### src/rtl/seg_pkg.sv
// Shared definitions for the 7-segment scan driver: segment bit order, off pattern, hex font.
package seg_pkg;

  localparam int unsigned SEG_A  = 0;
  localparam int unsigned SEG_B  = 1;
  localparam int unsigned SEG_C  = 2;
  localparam int unsigned SEG_D  = 3;
  localparam int unsigned SEG_E  = 4;
  localparam int unsigned SEG_F  = 5;
  localparam int unsigned SEG_G  = 6;
  localparam int unsigned SEG_DP = 7;

  // Active-high internal encoding; pin polarity is applied only at the output register.
  localparam logic [7:0] SEG_OFF = 8'h00;

  function automatic logic [6:0] hex2seg(input logic [3:0] nib);
    logic [6:0] w_font;
    case (nib)
      4'h0:    w_font = 7'h3F;
      4'h1:    w_font = 7'h06;
      4'h2:    w_font = 7'h5B;
      4'h3:    w_font = 7'h4F;
      4'h4:    w_font = 7'h66;
      4'h5:    w_font = 7'h6D;
      4'h6:    w_font = 7'h7D;
      4'h7:    w_font = 7'h07;
      4'h8:    w_font = 7'h7F;
      4'h9:    w_font = 7'h6F;
      4'hA:    w_font = 7'h77;
      4'hB:    w_font = 7'h7C;
      4'hC:    w_font = 7'h39;
      4'hD:    w_font = 7'h5E;
      4'hE:    w_font = 7'h79;
      default: w_font = 7'h71;
    endcase
    return w_font;
  endfunction

endpackage

### src/rtl/seg_scan_timer.sv
// Digit-slot prescaler and scan index; digit_tick marks the cycle whose edge advances the index.
module seg_scan_timer #(
  parameter int unsigned NUM_DIGITS = 4,
  parameter int unsigned SCAN_DIV   = 50000,
  parameter int unsigned PRESC_W    = 16,
  parameter int unsigned IDX_W      = 2
) (
  input  logic               i_clk,
  input  logic               i_rst,
  input  logic               i_enable,
  output logic [PRESC_W-1:0] o_presc,
  output logic [IDX_W-1:0]   o_idx,
  output logic               o_tick
);

  localparam logic [PRESC_W-1:0] PrescLast = PRESC_W'(SCAN_DIV - 1);
  localparam logic [IDX_W-1:0]   IdxLast   = IDX_W'(NUM_DIGITS - 1);

  logic [PRESC_W-1:0] r_presc;
  logic [IDX_W-1:0]   r_idx;

  always_ff @(posedge i_clk) begin
    if (i_rst || !i_enable) begin
      r_presc <= '0;
      r_idx   <= '0;
    end else if (r_presc == PrescLast) begin
      r_presc <= '0;
      r_idx   <= (r_idx == IdxLast) ? '0 : r_idx + IDX_W'(1);
    end else begin
      r_presc <= r_presc + PRESC_W'(1);
    end
  end

  assign o_presc = r_presc;
  assign o_idx   = r_idx;
  assign o_tick  = i_enable && !i_rst && (r_presc == PrescLast);

endmodule

### src/rtl/seg_scan_driver.sv
// Time-multiplexed hex display driver: data latch, digit mux with leading-zero suppression,
// anti-ghost blanking and a polarity-aware registered pin stage.
module seg_scan_driver
  import seg_pkg::*;
#(
  parameter int unsigned NUM_DIGITS     = 4,
  parameter int unsigned SCAN_DIV       = 50000,
  parameter int unsigned BLANK_CYCLES   = 16,
  parameter bit          SEG_ACTIVE_LOW = 1'b0,
  parameter bit          AN_ACTIVE_LOW  = 1'b0
) (
  input  logic                    clk,
  input  logic                    rst,
  input  logic                    enable,
  input  logic                    load,
  input  logic [4*NUM_DIGITS-1:0] value_i,
  input  logic [NUM_DIGITS-1:0]   dp_i,
  input  logic                    lz_blank_en,
  output logic [7:0]              seg,
  output logic [NUM_DIGITS-1:0]   an,
  output logic                    digit_tick
);

  localparam int unsigned PrescW = $clog2(SCAN_DIV);
  localparam int unsigned IdxW   = (NUM_DIGITS > 1) ? $clog2(NUM_DIGITS) : 1;

  localparam logic [7:0]            SegInv = {8{SEG_ACTIVE_LOW}};
  localparam logic [NUM_DIGITS-1:0] AnInv  = {NUM_DIGITS{AN_ACTIVE_LOW}};

  logic [4*NUM_DIGITS-1:0] r_value;
  logic [NUM_DIGITS-1:0]   r_dp;
  logic [7:0]              r_seg;
  logic [NUM_DIGITS-1:0]   r_an;

  logic [PrescW-1:0]     w_presc;
  logic [IdxW-1:0]       w_idx;
  logic                  w_blank;
  logic                  w_run_zero;
  logic                  w_dark;
  logic                  w_dp;
  logic [3:0]            w_nibble;
  logic [7:0]            w_seg_next;
  logic [NUM_DIGITS-1:0] w_an_next;

  seg_scan_timer #(
    .NUM_DIGITS (NUM_DIGITS),
    .SCAN_DIV   (SCAN_DIV),
    .PRESC_W    (PrescW),
    .IDX_W      (IdxW)
  ) u_timer (
    .i_clk    (clk),
    .i_rst    (rst),
    .i_enable (enable),
    .o_presc  (w_presc),
    .o_idx    (w_idx),
    .o_tick   (digit_tick)
  );

  assign w_blank = (w_presc < PrescW'(BLANK_CYCLES));

  // Walk from the top digit down so w_run_zero means "this nibble and all above are zero".
  always_comb begin
    w_run_zero = 1'b1;
    w_dark     = 1'b0;
    w_dp       = 1'b0;
    w_nibble   = 4'h0;
    w_an_next  = '0;
    for (int k = NUM_DIGITS - 1; k >= 0; k--) begin
      w_run_zero   = w_run_zero & (r_value[4*k +: 4] == 4'h0);
      w_an_next[k] = !w_blank && (w_idx == IdxW'(k));
      if (w_idx == IdxW'(k)) begin
        w_nibble = r_value[4*k +: 4];
        w_dp     = r_dp[k];
        w_dark   = lz_blank_en && w_run_zero && (k != 0);
      end
    end
    w_seg_next         = {1'b0, w_dark ? 7'h00 : hex2seg(w_nibble)};
    w_seg_next[SEG_DP] = w_dp;
  end

  always_ff @(posedge clk) begin
    if (rst) begin
      r_value <= '0;
      r_dp    <= '0;
      r_seg   <= SEG_OFF ^ SegInv;
      r_an    <= AnInv;
    end else begin
      if (load) begin
        r_value <= value_i;
        r_dp    <= dp_i;
      end
      if (!enable) begin
        r_seg <= SEG_OFF ^ SegInv;
        r_an  <= AnInv;
      end else begin
        r_seg <= w_seg_next ^ SegInv;
        r_an  <= w_an_next ^ AnInv;
      end
    end
  end

  assign seg = r_seg;
  assign an  = r_an;

endmodule
### config.mk
export PLATFORM = ihp-sg13g2
export DESIGN_NAME = seg_scan_driver
export DESIGN_NICKNAME = d
export VERILOG_FILES = /design/src/rtl/seg_pkg.sv /design/src/rtl/seg_scan_timer.sv /design/src/rtl/seg_scan_driver.sv
export SDC_FILE = /design/constraint.sdc
export NUM_CORES = 1
export LEC_CHECK = 0
export BUFFER_PORTS_ARGS = -buffer_cell sg13g2_buf_4
export CAP_MARGIN = 20
export CORE_MARGIN = 20
export CORE_UTILIZATION = 28
export CTS_CLUSTER_DIAMETER = 50
export DETAILED_ROUTE_END_ITERATION = 7
export RECOVER_POWER = 25
export SLEW_MARGIN = 20
export SYNTH_ARGS = -nofsm -noshare
export SYNTH_HDL_FRONTEND = slang
export SYNTH_HIERARCHICAL = 1
export SYNTH_SLANG_ARGS = --single-unit
### constraint.sdc
create_clock -name clk -period 1.4 [get_ports clk]
set_input_delay 0.07 -clock clk [delete_from_list [all_inputs] [get_ports clk]]
set_output_delay 0.07 -clock clk [all_outputs]
set_load 0.005 [all_outputs]
==> results.ini, run 1 <==
[finish]
n_fill_cell = 1040
final_cell_mix = 50 x dfrbpq_1, 50 x tiehi, 40 x buf_4
final_nets = 400
multi_input_area_sq_um = 1880
num_antenna_cells = 0
drive_gt1_share_pct = 12.1
area_delta_synth_final_pct = 28.6
seq_area_sq_um = 2450
stdcell_count = 379
post-route-util_pct = 36.9

[cts]
clk_latency_ns = 0.23
clockBufferDepth = 2
path_clk_slew_ns = 0.05
cts-buffers-inserted = 9
cts_sinks = 50
cts.htree.levels = 3
tritoncts = done
cts-root-buf = buf_4

[pwr]
p_sw_mw = 0.425
power.internal_mw = 2.34
power_mw = 2.76
pwr-share-clk_pct = 20.7
pwr_density_cell_nw_per_um2 = 472
p_leak_nw = 645
vdd_drop_max_mv = 6.70
p_seq_share_pct = 72.1
switching_share_pct = 15.4
p_comb_share_pct = 7.2

[drt]
vias = 1994
vias_per_cell = 5.26
drt-pass1-iter-count = 4
ant_nets = 0
drt-total-wl_mm = 7.76
drt_iter0_drc = 112
avgRoutedWirePerCell_um = 20.5
remaining_drc_errors = 0

[setup_path]
max_stage_delay_ns = 0.24
cp_max_fo = 5
cp-end-kind = primary output
crit_path_start_kind = flip-flop
crit_buf_inv = 2
critical-path-top-delay-family = simple AND/OR/NAND/NOR gates
arrival_ns = 1.24
worstPathRequired_ns = 1.33
critical_path_class = flip-flop to primary output
cpMaxStageDelayCell = dfrbpq_1
crit_chain = and4_2 -> nand4_1 -> buf_2 -> nor3_2 -> buf_4

[synth]
netlist_area_sq_um = 4560
ys_types = 30
synth_seq_cells = 50
synth_xor_xnor_area_share_pct = 4.46
muxShareOfSynthArea_pct = 4.97
synth_comb_area_leader = simple AND/OR/NAND/NOR gates
synth-seq-area-share_pct = 53.7
synth-compound-area-share_pct = 8.95
synth_cells = 256
ys_warn_count = 4
synthSimpleGateAreaFrac_pct = 22.8
syn_area_per_cell_sq_um = 17.8

[grt]
gr-usage-metal4_pct = 0
grtUsagemetal2_pct = 9.72
grt_start_max_net_pins = 9
grt_antenna_before_repair = 0
grt_use_total_pct = 3.94
grt_pass1_vias = 2062
grt-busiest-layer = Metal2
gr-total-overflow = 0
gr-usage-metal3_pct = 6.42
grt_pass1_wl_mm = 12.5

[timing]
hold_viol_final = 0
max-slew-margin-rel_pct = 87.0
timing.fmax_ghz = 0.765
fin_crit_sh_pct = 93.3
fin_skew_ns = 0.00737
drv_fanout = 0
timing.hold.ws_ns = 0.0165
finalSetupTns_ns = 0
setup_viol = 0
slew_viol_final = 0
tightest_slew_ns = 0.327
period_minus_slack_ns = 1.31

[floorplan]
die_y_um = 168
pin_count = 38
coreArea_sq_um = 15900
die_area_sq_um = 28100
rows = 33
initial_utilization_pct = 28.7
tap_cells = 0
fp.dieW_um = 168

[min_path]
hp-class = primary input to flip-flop

[placement]
dp_cells = 346
place.gp.congestion = 0.499
portBuffers = 37
dp_hpwl_mm = 6.17

[flow_run]
maxCapViolations = 0

[status]
status = finished, final reports clean

==> cells in the mapped netlist, drive strengths merged <==
master / count / area [sq um]
dfrbpq: 50 / 2450
nand2: 30 / 218
a21oi: 25 / 227
nor2: 24 / 174
nand2b: 23 / 209
buf: 11 / 156
inv: 11 / 63.5
nor3: 9 / 81.6
nor4: 9 / 98.0
o21ai: 9 / 81.6
xnor2: 9 / 131
a221oi: 6 / 87.1
nand3: 6 / 54.4
mux4: 5 / 191
nand4: 5 / 54.4
xor2: 5 / 72.6
and2: 4 / 36.3
or2: 4 / 36.3
mux2: 2 / 36.3
nor2b: 2 / 18.1
or3: 2 / 27.2
tiehi: 2 / 14.5
a21o: 1 / 12.7
and4: 1 / 16.3
or4: 1 / 14.5
==> repair_timing <==
action,CTS,global route
hold endpoints to repair,2,15
setup buffers,0,1
setup endpoints to repair,0,1
gates resized for setup,0,2
hold buffers,2,15
==> worst paths after layout <==
kind / startpoint / end / slack [ns] / cells past startpoint
max: u_timer/o_presc[1]$_SDFF_PP0_ / digit_tick / 0.09 / 5
min reg2reg: r_dp[3]$_SDFFE_PP0P_ / r_dp[3]$_SDFFE_PP0P_ / 0.31 / 2
max reg2reg: u_timer/o_idx[0]$_SDFFE_PP0P_ / seg[1]$_SDFF_PP0_ / 0.13 / 5
min: value_i[3] / r_value[3]$_SDFFE_PP0P_ / 0.02 / 3
==> state kept, by name, indices dropped and copies added, names as in the netlist <==
signal and cells:
u_timer/o_presc 16, u_timer/o_idx 2, r_dp 4, r_value 16
an 4, seg 8
==> per-stage QoR <==
step	setup slack [ns]	cell area, sq um
6_report	0.0932	5860
3_3_place_gp	0.227	5410
4_1_cts	0.000803	5600
3_5_place_dp	0.149	5410
2_1_floorplan	0.285	4910
5_1_grt	-0.0211	5860
==> metal layers <==
metal	up-vias	routed length, um
Metal1	1117	-
Metal2	857	4140
Metal3	20	3550
Metal4	0	71
Metal5	-	0
==> worst min-delay path, stage by stage <==
cell and delay, ns:
buf_4 0.06, nand2_1 0.03, a21oi_1 0.05
==> layout make-up <==
cell class | count | area share, %
tie | 50 | 6.19
clock buffer | 9 | 2.23
multi-input combinational | 182 | 32.1
timing repair buffer | 71 | 16.0
sequential | 50 | 41.8
inverter | 11 | 1.08
clock inverter | 6 | 0.557
==> cell families after synthesis <==
kind of cell / after synthesis
other: 2
muxes: 7
xor gates and xnor gates: 14
DFF: 50
buffers and inverters: 22
AOI/OAI and AO/OA: 41
and+or+nand+nor: 120
==> power groups by stage <==
| stage | clock [mW] | combinational (mW) | sequential, mW |
|---|---|---|---|
| 2_1_floorplan | 0 | 0.0995 | 2.01 |
| 3_3_place_gp | 0 | 0.168 | 2.02 |
| 3_5_place_dp | 0 | 0.172 | 2.02 |
| 4_1_cts | 0.593 | 0.176 | 1.99 |
| 5_1_grt | 0.647 | 0.223 | 1.99 |
| 6_report | 0.571 | 0.200 | 1.99 |
No activity file was read; power rests on OpenSTA's default activity.
==> inputs of run 2 (changes only) <==
--- a/config.mk
+++ b/config.mk
@@ -5,12 +5,13 @@
 export SDC_FILE = /design/constraint.sdc
 export NUM_CORES = 1
 export LEC_CHECK = 0
-export BUFFER_PORTS_ARGS = -buffer_cell sg13g2_buf_4
 export CAP_MARGIN = 20
 export CORE_MARGIN = 20
 export CORE_UTILIZATION = 28
-export CTS_CLUSTER_DIAMETER = 50
+export CTS_CLUSTER_DIAMETER = 200
 export DETAILED_ROUTE_END_ITERATION = 7
+export DONT_BUFFER_PORTS = 1
+export MAX_ROUTING_LAYER = Metal4
 export RECOVER_POWER = 25
 export SLEW_MARGIN = 20
 export SYNTH_ARGS = -nofsm -noshare
==> run 2 against run 1 <==
- final area rose by 2.0%
- non-clock buffer count did not move
- sequential cell count did not move
- clock power rose by 0.7%
- total power rose by 0.77%
- combinational power rose by 7%
- routed wire length rose by 9.8%
- sequential share of layout area fell by 0.84 points
- core utilization rose by 0.75 points
- critical path depth did not move
- die area did not move
- critical endpoint is now seg[5]$_SDFF_PP0_
==> results.ini, run 2 (synthesis results as in run 1) <==
[drt]
remaining_drc_errors = 0  ; unchanged
vias_per_cell = 5.49  ; +4.3%
vias = 2080  ; +4.3%
drt_iter0_drc = 117  ; +4.5%
ant_nets = 0  ; unchanged
drt-total-wl_mm = 8.52  ; +9.8%
avgRoutedWirePerCell_um = 22.5  ; +9.8%
drt-pass1-iter-count = 4  ; unchanged

[setup_path]
cp-end-kind = flip-flop
arrival_ns = 1.38  ; +0.14 ns
setup.worst_path.start = u_timer/o_idx[0]$_SDFFE_PP0P_
cp_max_fo = 6  ; +1
crit_path_start_kind = flip-flop
critical_path_class = flip-flop to flip-flop
worstPathRequired_ns = 1.50  ; +0.17 ns
r2r-start = u_timer/o_idx[0]$_SDFFE_PP0P_

[status]
status = finished, final reports clean

[floorplan]
coreArea_sq_um = 15900  ; unchanged
pin_count = 38  ; unchanged
tap_cells = 0  ; unchanged
fp.dieW_um = 168  ; unchanged
rows = 33  ; unchanged
die_y_um = 168  ; unchanged
die_area_sq_um = 28100  ; unchanged
initial_utilization_pct = 28.7  ; unchanged

[cts]
cts-root-buf = buf_4
cts-buffers-inserted = 9  ; unchanged
clockBufferDepth = 2  ; unchanged
cts.htree.levels = 3  ; unchanged
path_clk_slew_ns = 0.05  ; about the same
post-cts-setup-buffers = 0  ; unchanged
tritoncts = done
cts_sinks = 50  ; unchanged
clk_latency_ns = 0.24  ; about the same

[timing]
finalSetupTns_ns = 0  ; unchanged
hold_viol_final = 0  ; unchanged
tightest_slew_ns = 0.325  ; -0.00151 ns
rsz0062_at_grt = no
fin_skew_ns = 0.00584  ; -0.00152 ns
fin_crit_sh_pct = 91.5  ; -1.8 points
drv_fanout = 0  ; unchanged
slew_viol_final = 0  ; unchanged
period_minus_slack_ns = 1.28  ; -0.0256 ns
setup_viol = 0  ; unchanged
fin_ws_ns = 0.119  ; +0.0256 ns
max-slew-margin-rel_pct = 87.0  ; about the same
timing.fmax_ghz = 0.781  ; +2.0%

[placement]
portBuffers = 0  ; -100%
place.gp.congestion = 0.623  ; +25%
dp_slack_ns = 0.142  ; -0.00707 ns
dp_hpwl_mm = 5.79  ; -6.1%

[flow_run]
maxCapViolations = 0  ; unchanged

[finish]
drive_gt1_share_pct = 3.69  ; -8.4 points
final_nets = 400  ; unchanged
final_common_cell = dlygate4sd3_1
area_delta_synth_final_pct = 31.2
n_fill_cell = 1007  ; -3.2%
num_antenna_cells = 0  ; unchanged
final_cell_mix = 60 x dlygate4sd3_1, 50 x dfrbpq_1, 50 x tiehi

[pwr]
p_leak_nw = 649  ; +0.51%
power_mw = 2.79  ; +0.77%
vdd_drop_max_mv = 7.12  ; +6.3%
pwr_density_cell_nw_per_um2 = 466  ; -1.3%

[min_path]
min_from = enable
hp-class = primary input to flip-flop

[grt]
grt_use_total_pct = 5.93  ; +2.0 points
grt_pass1_vias = 2202  ; +6.8%
grt_antenna_before_repair = 0  ; unchanged
gr-total-overflow = 0  ; unchanged
grt_pass1_wl_mm = 13.5  ; +7.7%
grt_start_max_net_pins = 41  ; +32

## run 2: changes by cell type in the layout (fill, tap and decap cells not counted), sizes merged
| cell | change |
|---|---|
| dlygate4sd3 | +43 |
| buf | -37 |
| dlygate4sd2 | -6 |
## run 2: what timing repair did
item,in CTS,in global routing
hold endpoints to repair,20,0
gates resized for setup,0,1
endpoints found under the setup margin,0,1
hold buffers,60,0
## run 2: routing by layer
layer   part of all wire (%)  wire length [um]  track usage, %
Metal4                   2.7               234          0.0811
Metal2                    56              4730            11.2
Metal3                    42              3550            6.38
Metal5                     0                 0               -
## run 2: area by class of cell
| cell class | count | area (sq um) | area share (%) |
|---|---|---|---|
| clock buffers | 9 | 131 | 2.18 |
| flip-flops and latches | 50 | 2450 | 40.9 |
| tie cells | 50 | 363 | 6.07 |
| repair buffers | 71 | 1060 | 17.7 |
| multi-input cells | 182 | 1880 | 31.5 |
| clock inverters | 6 | 32.7 | 0.546 |
| inverters | 11 | 63.5 | 1.06 |
## run 2: worst max-delay path, cell delays in order (launching register included)
cell	delay (ns)
dfrbpq_1	0.31
mux4_1	0.34
buf_1	0.14
nor2_1	0.12
o21ai_1	0.08
a221oi_1	0.14
## run 2: final timing paths
kind,slack [ns],depth (start not counted),end
worst max-delay path,0.12,5,seg[5]$_SDFF_PP0_
worst min-delay path,0.03,2,seg[7]$_SDFF_PP0_
worst max register to register,0.12,5,seg[5]$_SDFF_PP0_
worst min register to register,0.34,1,u_timer/o_presc[0]$_SDFF_PP0_
## run 2: where the power goes
| part | internal, mW | switching [mW] |
|---|---|---|
| combinational | 0.135 | 0.0796 |
| clock | 0.250 | 0.324 |
| sequential | 1.98 | 0.0207 |
## run 2: through the flow
step                      util, %  cell area (sq um)  hold slack, ns  instances
after floorplan                 -               4910           0.176        304
after global placement       30.3               4810           0.153        301
after detailed placement     30.3               4810           0.153        301
after CTS                    37.5               5950          0.0147        376
after global routing         37.7               5980          0.0197        379
final                        37.7               5980          0.0315        379
==> inputs of run 3 (changes only) <==
--- a/config.mk
+++ b/config.mk
@@ -11,6 +11,7 @@
 export CTS_CLUSTER_DIAMETER = 200
 export DETAILED_ROUTE_END_ITERATION = 7
 export DONT_BUFFER_PORTS = 1
+export GPL_TIMING_DRIVEN = 0
 export MAX_ROUTING_LAYER = Metal4
 export RECOVER_POWER = 25
 export SLEW_MARGIN = 20
==> run 3 against run 2 <==
- cell count is 5.3% lower
- maximum frequency is 2.8% lower
- clock power is 0.9% lower
- critical path depth is 3 higher
- core utilization is 2.2 points lower
- sequential cell count stayed put
- final area is 5.9% lower
- die area stayed put
- register-to-register slack worse by 0.04 ns
- setup slack worse by 0.036 ns
- combinational power is 19% lower
- critical endpoint is now seg[0]$_SDFF_PP0_
- largest power group unchanged
- highest routed layer unchanged
==> results.ini, run 3 (synthesis results as in run 1) <==
[drt]
metal2_length_mm = 4.27  ; -9.8%
vias = 1898  ; -8.8%
drt-total-wl_mm = 8.06  ; -5.5%
drt-pass1-iter-count = 4  ; unchanged
drt_iter0_drc = 61  ; -48%
vias_per_cell = 5.29  ; -3.7%
ant_nets = 0  ; unchanged
route.metal3.wl_mm = 3.73  ; +5.1%
remaining_drc_errors = 0  ; unchanged
avgRoutedWirePerCell_um = 22.4  ; -0.19%
wl_metal4_um = 53  ; -77%

[grt]
grt_pass1_wl_mm = 12.8  ; -4.8%
grt_start_max_net_pins = 11  ; -73%
grt_pass1_vias = 2096  ; -4.8%
grt_use_total_pct = 5.61  ; -0.31 points
gr-total-overflow = 0  ; unchanged
grt_antenna_before_repair = 0  ; unchanged

[placement]
dp_hpwl_mm = 6.21  ; +7.2%
place.gp.congestion = 0.620  ; -0.50%
portBuffers = 0  ; unchanged
dp_cells = 314  ; +4.3%

[min_path]
hp-class = primary input to flip-flop

[timing]
rsz0062_at_grt = no
timing.hold.ws_ns = 0.0176  ; -0.0138 ns
drv_fanout = 0  ; unchanged
max-slew-margin-rel_pct = 87.8  ; +0.73 points
hold_viol_final = 0  ; unchanged
setup_viol = 0  ; unchanged
fin_crit_sh_pct = 94.1  ; +2.6 points
period_minus_slack_ns = 1.32  ; +0.0363 ns
finalSetupTns_ns = 0  ; unchanged
timing.fmax_ghz = 0.759  ; -2.8%
fin_skew_ns = 0.00633  ; +0.000486 ns
slew_viol_final = 0  ; unchanged
tightest_slew_ns = 0.307  ; -0.0182 ns

[finish]
stdcell_count = 359  ; -5.3%
seq_area_sq_um = 2450  ; about the same
num_antenna_cells = 0  ; unchanged
n_fill_cell = 1041  ; +3.4%
multi_input_area_sq_um = 1880  ; unchanged
final_cell_mix = 50 x tiehi, 49 x dfrbpq_1, 30 x nand2_1
area_delta_synth_final_pct = 23.4
final_common_cell = tiehi
final_nets = 380  ; -5.0%
drive_gt1_share_pct = 6.96  ; +3.3 points

[setup_path]
path_common_cell = buf_4
critical_path_class = flip-flop to flip-flop
crit_path_start_kind = flip-flop
max_stage_delay_ns = 0.23  ; -0.11 ns
cp-end-kind = flip-flop
cp_max_fo = 8  ; +2
arrival_ns = 1.40  ; +0.02 ns
cpMaxStageDelayCell = mux4_1
worstPathRequired_ns = 1.49  ; about the same
crit_chain = buf_16 -> buf_8 -> mux4_1 -> buf_4 -> buf_4 -> xor2_1 -> mux2_1 -> a221oi_1

[cts]
clockBufferDepth = 2  ; unchanged
clk_latency_ns = 0.23  ; about the same
cts-root-buf = buf_4
cts-buffers-inserted = 9  ; unchanged
cts_sinks = 50  ; unchanged
path_clk_slew_ns = 0.05  ; about the same
cts.htree.levels = 3  ; unchanged
tritoncts = done

[flow_run]
maxCapViolations = 0  ; unchanged

[floorplan]
die_area_sq_um = 28100  ; unchanged
die_y_um = 168  ; unchanged
pin_count = 38  ; unchanged
initial_utilization_pct = 28.7  ; unchanged
fp.dieW_um = 168  ; unchanged
tap_cells = 0  ; unchanged
rows = 33  ; unchanged
coreArea_sq_um = 15900  ; unchanged

[pwr]
switching_share_pct = 15.4  ; +0.13 points
power.internal_mw = 2.32  ; -1.8%
p_seq_share_pct = 72.8  ; +1.1 points
pwr-share-clk_pct = 20.8  ; +0.2 points
p_comb_share_pct = 6.4  ; -1.3 points
p_leak_nw = 660  ; +1.8%
pwr_density_cell_nw_per_um2 = 487  ; +4.5%
vdd_drop_max_mv = 5.87  ; -18%
power_mw = 2.74  ; -1.7%
p_sw_mw = 0.421  ; -0.80%

[status]
status = finished, final reports clean

==> run 3: cell types whose count changed in the layout (fill, tap and decap cells not counted) <==
cell / previous run / this run
buf_2: 0 / 1
dfrbpq_2: 0 / 1
buf_1: 11 / 17
dlygate4sd3_1: 60 / 24
buf_8: 0 / 2
dfrbpq_1: 50 / 49
buf_16: 0 / 1
buf_4: 9 / 15
==> run 3: worst paths after layout <==
kind	startpoint	to	cells past startpoint	slack (ns)
hold reg to reg	r_dp[2]$_SDFFE_PP0P_	r_dp[2]$_SDFFE_PP0P_	2	0.31
setup / recovery	u_timer/o_idx[0]$_SDFFE_PP0P_	seg[0]$_SDFF_PP0_	8	0.08
hold / removal	rst	seg[7]$_SDFF_PP0_	2	0.02
setup reg to reg	u_timer/o_idx[0]$_SDFFE_PP0P_	seg[0]$_SDFF_PP0_	8	0.08
==> run 3: power by group through the flow <==
stage	sequential, mW	clock, mW	combinational, mW
6_report	2.00	0.570	0.174
5_1_grt	2.00	0.653	0.193
4_1_cts	1.99	0.607	0.168
3_5_place_dp	2.02	0	0.125
3_3_place_gp	2.02	0	0.116
2_1_floorplan	2.01	0	0.0995
==> run 3: final cells by class <==
class	instances	area share (%)
Inverter	11	1.13
Sequential cell	50	43.6
Clock inverter	6	0.580
Clock buffer	9	2.32
Buffer	11	2.77
Timing Repair Buffer	40	9.74
Tie cell	50	6.45
Multi-Input combinational cell	182	33.5
==> run 3: worst max-delay path: cells and delay by family (launching register included) <==
kind | cells | cell delay, ns
compound gates | 1 | 0.14
xor+xnor | 1 | 0.11
mux | 2 | 0.36
flops | 1 | 0.21
buf+inv | 4 | 0.35
==> run 3: layer usage <==
| layer | part of all wire (%) | GRT usage, % | vias to the layer above |
|---|---|---|---|
| Metal1 | - | - | 1079 |
| Metal2 | 53 | 9.73 | 803 |
| Metal3 | 46 | 6.75 | 16 |
| Metal4 | 0.66 | 0 | 0 |
| Metal5 | 0 | - | - |
==> run 3: repair_timing <==
action | CTS | global route
hold endpoints to repair | 20 | 0
resized for setup | 7 | 5
hold buffers | 24 | 0
setup buffers | 3 | 2
gates cloned | 0 | 0
pin swaps | 2 | 2
setup endpoints to repair | 15 | 12
==> run 3: metrics by stage <==
stage | utilization, % | worst slack (ns) | instance area (sq um)
floorplan | - | 0.285 | 4910
global placement | 30.9 | 0.0491 | 4910
detailed placement | 31.4 | -0.319 | 4980
CTS | 35.2 | 0.0342 | 5580
global route | 35.5 | 0.00837 | 5630
finish | 35.5 | 0.0825 | 5630
